$ cat config.mk
export PLATFORM = asap7
export DESIGN_NAME = fb_scanout_arbiter
export DESIGN_NICKNAME = d
export VERILOG_FILES = /design/src/rtl/fb_pkg.sv /design/src/rtl/fb_slot_counter.sv /design/src/rtl/fb_scanout_arbiter.sv
export SDC_FILE = /design/constraint.sdc
export NUM_CORES = 1
export LEC_CHECK = 0
export ABC_AREA = 1
export BUFFER_PORTS_ARGS = -buffer_cell BUFx2_ASAP7_75t_R
export CAP_MARGIN = 20
export CORE_ASPECT_RATIO = 0.8
export CORE_MARGIN = 3
export CORE_UTILIZATION = 45
export CORNER = TC
export DETAILED_ROUTE_END_ITERATION = 7
export PLACE_DENSITY = 0.74
export SLEW_MARGIN = 20
export SYNTH_ARGS = -nofsm -noshare
export SYNTH_HDL_FRONTEND = slang
export SYNTH_SLANG_ARGS = --single-unit
export TNS_END_PERCENT = 50
$ cat constraint.sdc
# times in ps, capacitances in fF
create_clock -name VGA_CLK -period 340 [get_ports VGA_CLK]
set_input_delay 17 -clock VGA_CLK [delete_from_list [all_inputs] [get_ports VGA_CLK]]
set_output_delay 17 -clock VGA_CLK [all_outputs]
set_load 3 [all_outputs]
$ cat src/rtl/fb_pkg.sv
// fb_pkg: framebuffer state encoding and default geometry, shared by the
// scanout arbiter and the VGA timing generator.
package fb_pkg;

    typedef enum logic [1:0] {
        FB_IDLE     = 2'd0,
        FB_PREFETCH = 2'd1,
        FB_DRAIN    = 2'd2
    } fb_state_t;

    localparam int FB_DEF_WIDTH          = 200;
    localparam int FB_DEF_HEIGHT         = 150;
    localparam int FB_DEF_ADDR_W         = 15;
    localparam int FB_DEF_DATA_W         = 12;
    localparam int FB_DEF_WR_SLOT_PERIOD = 8;
    localparam int FB_LINE_NUM_W         = 10;

    // Word address of the first pixel of a line, before truncation to ADDR_W.
    function automatic logic [31:0] fb_line_base(input logic [FB_LINE_NUM_W-1:0] line,
                                                 input int unsigned width);
        return 32'(line) * 32'(width);
    endfunction

endpackage

$ cat src/rtl/fb_slot_counter.sv
// fb_slot_counter: counts prefetch reads since the last writer-slot
// opportunity and flags when the next cycle may be handed to the writer.
// A period of 0 never opens a slot.
module fb_slot_counter
    import fb_pkg::*;
#(
    parameter int WR_SLOT_PERIOD = FB_DEF_WR_SLOT_PERIOD
)(
    input  logic i_clk,
    input  logic i_rst,
    input  logic i_clear,
    input  logic i_active,
    input  logic i_grant,
    output logic o_slot_due
);
    localparam int CNT_W = (WR_SLOT_PERIOD < 1) ? 1 : $clog2(WR_SLOT_PERIOD + 1);

    logic [CNT_W-1:0] r_cnt;

    assign o_slot_due = (WR_SLOT_PERIOD > 0) && (r_cnt == CNT_W'(WR_SLOT_PERIOD));

    // Read run length; a declined opportunity still reads, so that read starts the next run.
    always_ff @(posedge i_clk) begin
        if (i_rst) begin
            r_cnt <= '0;
        end else if (i_clear) begin
            r_cnt <= '0;
        end else if (i_active) begin
            if (i_grant)
                r_cnt <= '0;
            else if (o_slot_due)
                r_cnt <= CNT_W'(1);
            else
                r_cnt <= r_cnt + 1'b1;
        end
    end

endmodule

$ cat src/rtl/fb_scanout_arbiter.sv
// fb_scanout_arbiter: shares a single-port framebuffer RAM between the
// line-buffer prefetch (one line per line_req) and a pixel writer.
// Optional feature macro: FB_ARB_UNDERRUN_CNT_EN adds a saturating
// underrun event counter; without it underrun_count is tied to 0.
module fb_scanout_arbiter
    import fb_pkg::*;
#(
    parameter int FB_WIDTH       = FB_DEF_WIDTH,
    parameter int FB_HEIGHT      = FB_DEF_HEIGHT,
    parameter int ADDR_W         = FB_DEF_ADDR_W,
    parameter int DATA_W         = FB_DEF_DATA_W,
    parameter int WR_SLOT_PERIOD = FB_DEF_WR_SLOT_PERIOD
)(
    input  logic                        VGA_CLK,
    input  logic                        RESET,
    input  logic                        line_req,
    input  logic [FB_LINE_NUM_W-1:0]    line_num,
    input  logic                        wr_valid,
    input  logic [ADDR_W-1:0]           wr_addr,
    input  logic [DATA_W-1:0]           wr_data,
    output logic                        wr_ready,
    output logic [ADDR_W-1:0]           mem_addr,
    output logic                        mem_we,
    output logic [DATA_W-1:0]           mem_wdata,
    input  logic [DATA_W-1:0]           mem_rdata,
    output logic                        lb_we,
    output logic [$clog2(FB_WIDTH)-1:0] lb_addr,
    output logic [DATA_W-1:0]           lb_wdata,
    output logic                        busy,
    output logic                        prefetch_done,
    output logic                        underrun,
    input  logic                        underrun_clr,
    output logic [15:0]                 underrun_count
);
    localparam int          LB_AW    = $clog2(FB_WIDTH);
    localparam int unsigned FB_WORDS = FB_WIDTH * FB_HEIGHT;
    localparam logic [LB_AW-1:0] LB_LAST = LB_AW'(FB_WIDTH - 1);

    fb_state_t         r_state, w_state_nx;
    logic [ADDR_W-1:0] r_base;
    logic [LB_AW-1:0]  r_rd_idx;
    logic              r_lb_vld_p1;
    logic [LB_AW-1:0]  r_lb_addr_p1;
    logic              r_underrun;

    logic w_idle, w_prefetch, w_drain;
    logic w_accept, w_overrun, w_slot_due, w_slot, w_rd;

    // Everything combinational is forced quiet while RESET is high.
    assign w_idle     = !RESET && (r_state == FB_IDLE);
    assign w_prefetch = !RESET && (r_state == FB_PREFETCH);
    assign w_drain    = !RESET && (r_state == FB_DRAIN);
    assign w_accept   = w_idle && line_req && (32'(line_num) < 32'(FB_HEIGHT));
    assign w_overrun  = !RESET && line_req && (r_state != FB_IDLE);
    assign w_slot     = w_prefetch && w_slot_due && wr_valid;
    assign w_rd       = w_prefetch && !w_slot;

    fb_slot_counter #(
        .WR_SLOT_PERIOD (WR_SLOT_PERIOD)
    ) u_slot (
        .i_clk      (VGA_CLK),
        .i_rst      (RESET),
        .i_clear    (w_accept),
        .i_active   (w_prefetch),
        .i_grant    (w_slot),
        .o_slot_due (w_slot_due)
    );

    // State register.
    always_ff @(posedge VGA_CLK) begin
        if (RESET)
            r_state <= FB_IDLE;
        else
            r_state <= w_state_nx;
    end

    // Next state: prefetch ends on the last read, DRAIN lasts exactly one cycle.
    always_comb begin
        w_state_nx = r_state;
        unique case (r_state)
            FB_IDLE:     if (w_accept) w_state_nx = FB_PREFETCH;
            FB_PREFETCH: if (w_rd && (r_rd_idx == LB_LAST)) w_state_nx = FB_DRAIN;
            FB_DRAIN:    w_state_nx = FB_IDLE;
            default:     w_state_nx = FB_IDLE;
        endcase
    end

    // Read pointer and the one-cycle line-buffer write pipeline matching RAM latency.
    always_ff @(posedge VGA_CLK) begin
        if (RESET) begin
            r_base       <= '0;
            r_rd_idx     <= '0;
            r_lb_vld_p1  <= 1'b0;
            r_lb_addr_p1 <= '0;
        end else begin
            r_lb_vld_p1  <= w_rd;
            r_lb_addr_p1 <= r_rd_idx;
            if (w_accept) begin
                r_base   <= ADDR_W'(fb_line_base(line_num, FB_WIDTH));
                r_rd_idx <= '0;
            end else if (w_rd) begin
                r_rd_idx <= r_rd_idx + 1'b1;
            end
        end
    end

    // Sticky underrun: a new request while busy wins over a same-cycle clear.
    always_ff @(posedge VGA_CLK) begin
        if (RESET)
            r_underrun <= 1'b0;
        else if (w_overrun)
            r_underrun <= 1'b1;
        else if (underrun_clr)
            r_underrun <= 1'b0;
    end

`ifdef FB_ARB_UNDERRUN_CNT_EN
    logic [15:0] r_underrun_cnt;

    // Saturating underrun event count, cleared only by RESET.
    always_ff @(posedge VGA_CLK) begin
        if (RESET)
            r_underrun_cnt <= '0;
        else if (w_overrun && (r_underrun_cnt != 16'hFFFF))
            r_underrun_cnt <= r_underrun_cnt + 16'd1;
    end

    assign underrun_count = r_underrun_cnt;
`else
    assign underrun_count = '0;
`endif

    // The RAM port carries the read address only on read cycles; otherwise the writer owns it.
    assign wr_ready      = w_idle || w_drain || w_slot;
    assign mem_we        = wr_valid && wr_ready && (32'(wr_addr) < FB_WORDS);
    assign mem_addr      = w_rd ? (r_base + ADDR_W'(r_rd_idx)) : wr_addr;
    assign mem_wdata     = wr_data;
    assign lb_we         = r_lb_vld_p1 && !RESET;
    assign lb_addr       = r_lb_addr_p1;
    assign lb_wdata      = mem_rdata;
    assign prefetch_done = lb_we && (r_lb_addr_p1 == LB_LAST);
    assign busy          = !RESET && (r_state != FB_IDLE);
    assign underrun      = r_underrun;

endmodule

# ---- Word level (Yosys, flattened, before mapping)
# Index checks and enable logic that the tools add are counted.
dict set report classes {
  add_sub_neg 3
  n_mul 1
  magnitude_cmp 2
  eq_ne 7
  mux 8
  reduce_logical 25
}
# cell count
set op_table {}
lappend op_table {{equality test 8 bit, second input constant} 2}
lappend op_table {{logical AND 1 bit} 16}
lappend op_table {{adder 15 x 8 -> 15 bit} 1}
lappend op_table {{less-than comparator 15 bit, second input constant} 1}
lappend op_table {{two-way mux 15 bit} 1}
lappend op_table {{multiplier 10 x 5 -> 12 bit, second input constant} 1}
lappend op_table {{less-than comparator 10 x 8 -> 1 bit, second input constant} 1}
lappend op_table {{adder 8 x 1 -> 8 bit, second input constant} 1}
lappend op_table {{two-way mux 4 bit} 2}
lappend op_table {{adder 4 x 1 -> 4 bit, second input constant} 1}
lappend op_table {{equality test 4 bit, second input constant} 1}
lappend op_table {{two-way mux 2 bit} 2}
lappend op_table {{!= test 2 x 1 -> 1 bit, second input constant} 2}
lappend op_table {{one-hot mux 2 bit (2 select lines)} 1}
lappend op_table {{nonzero test 2 bit} 2}
lappend op_table {{equality test 2 x 1 -> 1 bit, second input constant} 1}
lappend op_table {{equality test 2 bit, second input constant} 1}
lappend op_table {{zero test 1 bit} 2}
lappend op_table {{zero test 2 bit} 1}
lappend op_table {{logical OR 1 bit} 2}
lappend op_table {{two-way mux 1 bit} 2}
lappend op_table {{AND reduction 2 bit} 1}
lappend op_table {{OR reduction 2 bit} 1}
dict set report totals {
  ff_bits 36
  out_inout_bits 69
  wordCells 53
}

# ---- Logic depth before layout (Yosys ltp)
# Gate-level depths: netlist (run 1).
dict set report logic_depth {
  word_depth 9
  ltp_mapped 14
}

# ---- Cells and area by module
# A second synthesis (run 1) with hierarchy kept.
dict set report hier_totals {
  hier_cells 401
  hier_area_um2 44.221
}
# module n_inst cells_per_inst area_each_um2 seq_area_each_um2
set by_module_without_submodules {}
lappend by_module_without_submodules {fb_scanout_arbiter 1 372 40.649 9.331}
lappend by_module_without_submodules {fb_slot_counter 1 29 3.572 1.166}

# ---- Worst setup path before layout (run 1)
# No wires, ideal clock.
dict set report synth_path {
  path_kind {input-to-reg}
  from {input port line_num[1]}
  to {register r_base[12]}
  setup_ps 21.0
  t_arrival_ps 308.0
  required_time_ps 319.0
  path_slack_ps 11.0
  cell_stages 12
  n_path_buf 1
  cell_sequence {BUFx3 -> XNOR2x2 -> XOR2x2 -> AND3x1 -> FAx1 -> INVx1 -> FAx1 -> INVx1 -> NAND3x1 -> OAI21x1 -> XOR2x2 -> OAI22x1}
}
dict set report synth_via {
  elab_chain_len 2
}
# element line_no
set synth_rtl {}
lappend synth_rtl {{start, declared} fb_scanout_arbiter.sv:17} ;# input logic [FB_LINE_NUM_W-1:0] line_num,
lappend synth_rtl {{branches (longest 2 deep; another with multiplier 10 x 5 -> 12 bit)} -}
lappend synth_rtl {{end signal, assigned} fb_scanout_arbiter.sv:99} ;# r_base <= ADDR_W'(fb_line_base(line_num, FB_WIDTH));
lappend synth_rtl {{end, declared} fb_scanout_arbiter.sv:40} ;# logic [ADDR_W-1:0] r_base;
# Parallel ways; which one is timed is not known.
# A chain may end at the register's enable or synchronous reset.

# ---- Worst setup path after layout (run 1)
dict set report layout_path {
  from {register r_base[3]}
  to {output port mem_addr[9]}
}
dict set report layout_via {
  elab_chain_len 2
}
# element line_no
set layout_rtl {}
lappend layout_rtl {{adder 15 x 8 -> 15 bit} fb_scanout_arbiter.sv:136} ;# assign mem_addr = w_rd ? (r_base + ADDR_W'(r_rd_idx)) : wr_addr;
lappend layout_rtl {{two-way mux 15 bit} fb_scanout_arbiter.sv:136}
lappend layout_rtl {{end, declared} fb_scanout_arbiter.sv:22} ;# output logic [ADDR_W-1:0] mem_addr,
# No other way between the ends.

==> flow_summary.ini, run 1 <==
[critical_path]
start_kind = flop
arrival_ps = 355
required_ps = 323
cp-end-kind = output pin
path_class = reg -> out
path_max_fanout = 2

[detailed_routing]
wl_per_cell_um = 1.88
first_pass_iters = 2
routed_wirelength_um = 979
drc_errors = 0
drt_iter0_drc = 54
ant_nets = 0
avgViaCountPerCell = 6.21
vias = 3237

[place]
portBuffers = 58
place_inst = 504
dpl-instance-area_sq_um = 50.1
gp_congestion = 0.536
post-dp-hpwl_um = 865

[synthesis]
synth_flop_cell = DFFHQNx1
synth-async-reset-ratio_pct = 0
synth_top_cell_by_area = DFFHQNx1
yosysUniqueCellTypes = 43
syn_area_sq_um = 46.7
synthTopCellsByArea = DFFHQNx1 22%, BUFx2 7.7%, NOR2x1 7.1%, XOR2x2 6.5%, AOI21x1 5.0%
yosysWarnings = 1
avgSynthCellArea_sq_um = 0.115
synth_seq_cells = 36
syn_inst = 406
ys_seq_area_share_pct = 22.5
synth_top_area_share_pct = 22.5

[run_status]
outcome = complete, but fails checks
violations = setup timing

[cts]
cts_root_buffer = BUFx4
cts_buffers = 5
cts_tree = built
cts.path.max_buffers = 2
htree_levels = 2
clkTransAtPathRegs_ps = 23
cts.sinks = 36
clock_latency_ps = 56

[global_route]
grt_max_degree = 18
grt_pass1_wl_mm = 1.53
grt.total_usage_pct = 4.49
grt_pass1_vias = 3094
overflow = 0

[worst_hold_path]
min_path_type = in -> reg

[sta]
setup_viol_count_final = 7
final.setup.worst_slack_ps = -31.9
fmax_mhz = 2690
rsz0062_at_grt = true
skew_ps = 3.31
finalMaxSlewViolations = 0
fin_crit_ps = 372
relSlewSlack_pct = 77.7
worst_slew_pin_slew_ps = 71.5
finalCritPeriodShare_pct = 109
hold_viol = 0

[final_layout]
stdcell_count = 521
postLayoutCoreUtil_pct = 53.4
fin_nets = 515
diodes = 0
final_layout_size_suffix_gt1_share_pct = 40.3
area_delta_synth_final_pct = 12.1
design_area_sq_um = 52.3

[floorplan]
die_y_um = 15.1
core_area_sq_um = 98.0
num_rows = 32
start_util_pct = 47.6
dieArea_sq_um = 263
num_io_pins = 123
die_width_um = 17.4

[job]
drv_cap = 0

[power]
pwr_density_cell_nw_per_um2 = 6840
vdd_drop_max_v = 0.00200
leakagePower_nw = 46.8
## final cells by class
cell class | instances | area, sq um
flip-flops and latches | 36 | 10.5
tie cells | 16 | 0.700
well taps | 64 | 1.87
repair buffers | 87 | 6.90
clock buffers | 7 | 1.15
fillers | 505 | 45.7
inverters | 59 | 2.99
multi-input cells | 251 | 28.1
clock inverters | 1 | 0.0729
## flip-flops by register name, summed over array words and instances (netlist names)
signal and flops:
lb_addr 8, r_base 12, r_lb_vld_p1 1, r_rd_idx 8
r_state 2, u_slot.r_cnt 4, underrun 1
## routing by layer
metal | routed length, um | share of wire (%) | track usage (%) | vias up
M1 | - | - | - | 1321
M4 | 113 | 12 | 2.42 | 77
M6 | 2 | 0.20 | 0.138 | 0
M2 | 374 | 38 | 9.50 | 1688
M3 | 436 | 45 | 8.38 | 143
M7 | 0 | 0 | 0 | -
M5 | 53 | 5.4 | 1.53 | 8
## placed cells by master (no fill, tap or decap), types with 8 or more instances in the layout
| cell | synthesis | routed |
|---|---|---|
| DFFHQNx1 | 36 | 36 |
| NAND2x2 | 14 | 14 |
| INVx1 | 50 | 49 |
| TIELOx1 | 1 | 16 |
| OAI22x1 | 8 | 8 |
| AOI21x1 | 20 | 20 |
| AND2x2 | 20 | 20 |
| OAI21x1 | 19 | 19 |
| NAND2x1 | 20 | 20 |
| XOR2x2 | 19 | 19 |
| AND3x1 | 13 | 13 |
| BUFx2 | 49 | 53 |
| BUFx3 | 3 | 33 |
| AO21x1 | 25 | 24 |
| NOR2x1 | 38 | 38 |
## what timing repair did
item | in CTS | in global routing
setup buffers | 5 | 1
gates cloned | 0 | 0
setup endpoints to repair | 8 | 14
gates resized for setup | 9 | 1
endpoints found under the hold margin | 2 | 1
pin swaps | 5 | 4
hold buffers | 2 | 1
## worst max-delay path, cell delays in order (launching register included)
cell	delay [ps]
DFFHQNx1	65
NOR2x2	16
INVx3	9
OA21x2	22
OAI22x1	16
FAx1	24
INVx1	18
FAx1	32
NOR2x1	22
XNOR2x2	32
AO21x1	18
BUFx3	21
## path summary, 6_finish.rpt
kind,start,end,slack (ps),cells after the start
setup / recovery,r_base[3],mem_addr[9],-32,11
hold / removal,line_num[0],r_base[3],2,4
setup reg to reg,r_state[1],r_rd_idx[6],22,9
hold reg to reg,r_base[12],r_base[12],54,1
## power breakdown
| group | total, mW | internal, mW | leakage (nW) | switching (mW) |
|---|---|---|---|---|
| Combinational | 0.113 | 0.0480 | 37.2 | 0.0653 |
| Clock | 0.115 | 0.0692 | 1.70 | 0.0453 |
| Sequential | 0.130 | 0.128 | 7.90 | 0.00205 |
## synthesized netlist by cell type, types with 13 or more instances
master	number
NAND2x1	20
NAND2x2	14
INVx1	50
AND2x2	20
DFFHQNx1	36
BUFx2	49
AND3x1	13
OAI21x1	19
AOI21x1	20
NOR2x1	38
AO21x1	25
XOR2x2	19
## cell families (layout without fill, tap and decap cells)
logic type / count (synthesis) / in the layout / synth area share, %
compound gates: 89 / 89 / 21.0
fa+ha+maj: 7 / 7 / 2.75
other cells: 1 / 16 / 0.0937
buf+inv: 118 / 154 / 17.2
xor+xnor: 24 / 24 / 8.31
simple gates: 131 / 131 / 28.2
flops: 36 / 36 / 22.5
## through the flow
step	total power [mW]	TNS [ps]	hold slack [ps]	worst slack (ps)
floorplan	0.243	0	34.1	11.0
global placement	0.247	0	34.1	7.91
detailed placement	0.248	0	34.1	4.86
CTS	0.359	-151	0.369	-33.4
global route	0.368	-299	2.51	-48.1
finish	0.358	-152	1.96	-31.9
No activity file was read; power rests on OpenSTA's default activity.
==> run 2, diff against run 1 <==
Settings changed: PLACE_DENSITY 0.74 to 0.71.
Clock period 340 ps to 430 ps, I/O delays scaled along.
==> run 2 against run 1 <==
Against the previous run:
- the flow now finishes without violations
- worst setup slack gained 49 ps
- first-iteration DRC count grew 30%
- total power shrank 22%
- sequential share of layout area grew 0.95 points
- count of clock-buffer cells in the layout is the same
- non-clock buffer count shrank 24
- clock skew shrank 0.10 ps
- critical endpoint unchanged
==> flow_summary.ini, run 2 (synthesis results as in run 1) <==
[cts]
clock_latency_ps = 56
cts_buffers = 5
clkTransAtPathRegs_ps = 22
cts_root_buffer = BUFx4
cts.sinks = 36
cts_tree = built
cts.path.max_buffers = 2
htree_levels = 2

[power]
p_clk_share_pct = 32.1
p_int_uw = 192
pwr-share-seq_pct = 37.0
p_comb_share_pct = 31.0
leakagePower_nw = 42.1
pwr_density_cell_nw_per_um2 = 5590
p_switching_uw = 87.8
totalPowerFinal_uw = 279
switching_share_pct = 31.4
vdd_drop_max_v = 0.00134

[critical_path]
critPathSlowestCell = DFFHQNx2
start_kind = flop
crit_top_cell = FAx1
path_max_fanout = 7
reg2reg_slack_ps = 98
path_class = reg -> out
r2r_cells = 9
arrival_ps = 391
r2r-end = r_rd_idx[6]
cp-end-kind = output pin
critPathMaxStageDelay_ps = 79
crit_chain = NOR2x2 > INVx3 > OA21x2 > OAI22x1 > FAx1 > INVx1 > FAx1 > NOR2x1 > XNOR2x2 > AO21x1 > BUFx2
r2r_start = r_state[1]
required_ps = 409

[detailed_routing]
routed_wirelength_um = 982
ant_nets = 0
drt_iter0_drc = 70
first_pass_iters = 4
avgViaCountPerCell = 6.33
wl_per_cell_um = 1.98
drc_errors = 0
vias = 3146

[floorplan]
die_width_um = 17.4
num_io_pins = 123
die_y_um = 15.1
dieArea_sq_um = 263
num_rows = 32
start_util_pct = 47.6
core_area_sq_um = 98.0

[sta]
finalMaxSlewViolations = 0
skew_ps = 3.21
relSlewSlack_pct = 62.6
setup-tns-final_ps = 0
setup_viol_count_final = 0
worst_slew_pin_slew_ps = 120
fmax_mhz = 2420
fin_crit_ps = 412
finalCritPeriodShare_pct = 95.9
hold_viol = 0

[final_layout]
layout_common_cells = 61 x BUFx2, 50 x INVx1, 38 x NOR2x1
fin_nets = 491
area_delta_synth_final_pct = 7.15
seq_area_sq_um = 10.5
final_common_cell = BUFx2
design_area_sq_um = 50.0
fillers = 532
top_register = r_base
final_layout_size_suffix_gt1_share_pct = 36.7
diodes = 0
largest_reg_flops = 12
multi_input_area_sq_um = 28.1

[place]
dpl-instance-area_sq_um = 48.6
post-dp-hpwl_um = 861
gp_congestion = 0.543
portBuffers = 58

[global_route]
overflow = 0
grt.total_usage_pct = 4.54
grt_pass1_vias = 2980
grt_max_degree = 18
grt_pass1_wl_mm = 1.53

[job]
drv_cap = 0

[run_status]
outcome = finished clean

[worst_hold_path]
hp-start = line_num[1]
min_path_type = in -> reg
worstHoldPathCells = 3
min_to = r_base[4]
[run 2: cell types whose count changed in the layout (fill, tap and decap cells not counted), sizes merged]
cell	previous run	this run
BUF	94	70
[run 2: power groups by stage]
stage	combinational, mW	sequential (mW)	clock [mW]
after floorplan	0.0851	0.107	0
after global placement	0.0857	0.108	0
after detailed placement	0.0864	0.108	0
after CTS	0.0868	0.103	0.0903
after global routing	0.0912	0.103	0.0939
final	0.0865	0.103	0.0896
[run 2: what timing repair did]
action                     4_1_cts  5_1_grt
hold buffers                     2        1
gates resized for setup          0        1
hold endpoints to repair         9        1
setup buffers                    0        0
setup endpoints to repair        0        3
[run 2: area by class of cell]
type / count / share of cell area, %
Tie cell: 16 / 1.40
Clock inverter: 1 / 0.146
Sequential cell: 36 / 21.0
Inverter: 59 / 5.95
Clock buffer: 7 / 2.30
Timing Repair Buffer: 63 / 9.24
Multi-Input combinational cell: 251 / 56.2
Tap cell: 64 / 3.73
[run 2: worst max-delay path by stage]
stage               depth (start not counted)  slack [ps]   startpoint            to
detailed placement                         12          68  r_rd_idx[3]  mem_addr[14]
global route                               11          -2  r_rd_idx[3]   mem_addr[9]
CTS                                        11           4  r_rd_idx[3]   mem_addr[9]
floorplan                                  12          97  line_num[1]    r_base[12]
finish                                     11          18  r_rd_idx[3]   mem_addr[9]
global placement                           12          75  r_rd_idx[3]  mem_addr[14]
[run 2: worst max-delay path: cells and delay by family, from the launching register on]
kind	cells	cell delay (ps)
flops	1	79
fa+ha+maj	2	61
compound gates	3	59
buf+inv	3	56
simple gates	2	45
xor+xnor	1	33
[run 2: metal layers]
layer  vias to the layer above  part of all wire (%)  wire, um  track usage [%]
M1                        1273                     -         -                -
M5                           8                   7.8        77             2.10
M6                           0                  0.20         2            0.138
M7                           -                     0         0                0
M3                         147                    42       410             7.83
M4                          80                    10       103             2.26
M2                        1638                    40       389             10.0
[run 2: metrics by stage]
| step | worst slack [ps] | util, % | cells | hold WS, ps |
|---|---|---|---|---|
| final | 17.5 | 51.1 | 497 | 3.82 |
| after global routing | -2.20 | 51.1 | 497 | 2.59 |
| after CTS | 4.19 | 51.0 | 496 | 0.677 |
| after detailed placement | 67.8 | 49.6 | 486 | 43.1 |
| after global placement | 74.5 | 49.6 | 486 | 43.1 |
| after floorplan | 96.5 | - | 421 | 38.6 |
==> run 3, diff against run 2 <==
Settings changed: CELL_PAD_IN_SITES_DETAIL_PLACEMENT set to 1, CELL_PAD_IN_SITES_GLOBAL_PLACEMENT set to 2, CORE_UTILIZATION 45 to 34, PLACE_DENSITY 0.71 to 0.87.
==> run 3 against run 2 <==
Against the previous run:
- global-route usage fell by 0.49 points
- sequential power is essentially flat
- total power down 9.0%
- register-to-register slack got worse by 2 ps
- clock skew is 0.34 ps lower
- clock power is 29% lower
- via count up 0.19%
- sequential share of layout area about the same
- critical path type unchanged
- largest cell class unchanged
==> flow_summary.ini, run 3 (synthesis results as in run 1) <==
[final_layout]
fillers = 852
area_delta_synth_final_pct = 6.90
final_common_cell = BUFx2
top_register = r_base
largest_reg_flops = 12
fin_nets = 491
postLayoutCoreUtil_pct = 38.2
layout_common_cells = 61 x BUFx2, 50 x INVx1, 38 x NOR2x1
final_layout_size_suffix_gt1_share_pct = 36.7
diodes = 0

[cts]
htree_levels = 2
clkTransAtPathRegs_ps = 22
postCtsSetupBuffers = 0
clock_latency_ps = 55
cts_root_buffer = BUFx4
cts.sinks = 36
cts.path.max_buffers = 2
cts_buffers = 5
cts_tree = built

[detailed_routing]
routed_wirelength_mm = 1.06
wl_m4_um = 94
drt-m2-wl_um = 436
dr_wl_m3_um = 451
wl_per_cell_um = 2.09
avgViaCountPerCell = 6.22
vias = 3152
first_pass_iters = 2
drc_errors = 0
drt_iter0_drc = 42
ant_nets = 0

[sta]
rsz0062_at_grt = false
setup_viol_count_final = 0
fin_crit_ps = 410
hold_viol = 0
skew_ps = 2.87
fmax_mhz = 2440
finalCritPeriodShare_pct = 95.3
setup-tns-final_ps = 0
worst_slew_pin_slew_ps = 119
relSlewSlack_pct = 62.8
finalMaxSlewViolations = 0

[critical_path]
r2r_start = r_state[1]
required_ps = 409
path_max_fanout = 7
startpoint = r_rd_idx[3]
arrival_ps = 388
r2r_cells = 9
cp-end-kind = output pin
critPathCapture = mem_addr[14]
path_class = reg -> out
r2r-end = r_rd_idx[6]
start_kind = flop
reg2reg_slack_ps = 96

[power]
pwr_density_cell_nw_per_um2 = 5100
leakagePower_nw = 41.3
p_clk_share_pct = 25.2
vdd_drop_max_v = 0.00133
p_switching_uw = 86.9
p_comb_share_pct = 34.2
pwr-share-seq_pct = 40.7
p_int_uw = 167
switching_share_pct = 34.2

[global_route]
overflow = 0
grt_pass1_vias = 3235
grt.total_usage_pct = 4.04
grt_max_degree = 19
grt_pass1_wl_mm = 1.62

[floorplan]
die_y_um = 16.5
num_io_pins = 123
start_util_pct = 35.8
dieArea_sq_um = 315
num_rows = 37
core_area_sq_um = 131
die_width_um = 19.1

[run_status]
outcome = finished clean

[job]
drv_cap = 0

[place]
post-dp-hpwl_um = 945
gp_congestion = 0.552
portBuffers = 58

[worst_hold_path]
min_path_type = in -> reg
==> run 3: cell type report <==
| type | count | area, sq um | share of cell area (%) |
|---|---|---|---|
| clock buffer | 7 | 0.744 | 1.49 |
| clock inverter | 1 | 0.0729 | 0.146 |
| inverter | 59 | 2.97 | 5.96 |
| multi-input combinational | 251 | 28.1 | 56.4 |
| sequential | 36 | 10.5 | 21.1 |
| tap | 74 | 2.16 | 4.32 |
| tie | 16 | 0.700 | 1.40 |
| timing repair buffer | 63 | 4.62 | 9.26 |
==> run 3: worst min-delay path by stage <==
stage                  start            to  slack, ps  cells after the start
5_1_grt          line_num[1]     r_base[4]          3                      3
6_report         line_num[1]     r_base[4]          5                      3
3_3_place_gp   mem_rdata[10]  lb_wdata[10]         43                      0
4_1_cts          line_num[1]     r_base[4]          3                      3
3_5_place_dp   mem_rdata[10]  lb_wdata[10]         43                      0
2_1_floorplan   underrun_clr      underrun         39                      2
==> run 3: power by group through the flow <==
stage | Sequential, mW | Clock, mW | Combinational, mW
2_1_floorplan | 0.107 | 0 | 0.0851
3_3_place_gp | 0.108 | 0 | 0.0863
3_5_place_dp | 0.108 | 0 | 0.0871
4_1_cts | 0.103 | 0.0644 | 0.0877
5_1_grt | 0.104 | 0.0677 | 0.0918
6_report | 0.103 | 0.0640 | 0.0869
==> run 3: repair_timing <==
action / 4_1_cts / 5_1_grt
gates resized for setup: 0 / 1
endpoints found under the setup margin: 0 / 3
hold buffers: 3 / 0
hold endpoints to repair: 10 / 0
==> run 3: metal layers <==
layer	vias to the layer above	share of wire [%]	track usage, %
M6	0	0.19	0.152
M1	1274	-	-
M4	74	8.9	2.19
M7	-	0	0
M3	124	42	7.44
M5	14	7.3	1.51
M2	1666	41	8.54
==> run 3: critical path, cell delays in order (launching register included) <==
cell and delay [ps]:
DFFHQNx2 78, NOR2x2 21, INVx3 12, OA21x2 23, OAI22x1 18, AO21x1 37
NAND2x2 20, NOR2x2 17, NAND2x2 18, NOR2x1 13, XOR2x2 36, AOI21x1 9
BUFx2 29
==> run 3: metrics by stage <==
stage | hold slack [ps] | worst slack [ps] | instances | power (mW) | cell area [sq um]
5_1_grt | 2.62 | 1.73 | 507 | 0.263 | 49.9
4_1_cts | 3.48 | 4.68 | 507 | 0.256 | 49.9
3_3_place_gp | 43.1 | 73.0 | 496 | 0.194 | 48.9
2_1_floorplan | 38.6 | 96.5 | 421 | 0.192 | 47.3
6_report | 4.73 | 20.2 | 507 | 0.254 | 49.9
3_5_place_dp | 43.1 | 68.5 | 496 | 0.195 | 48.9
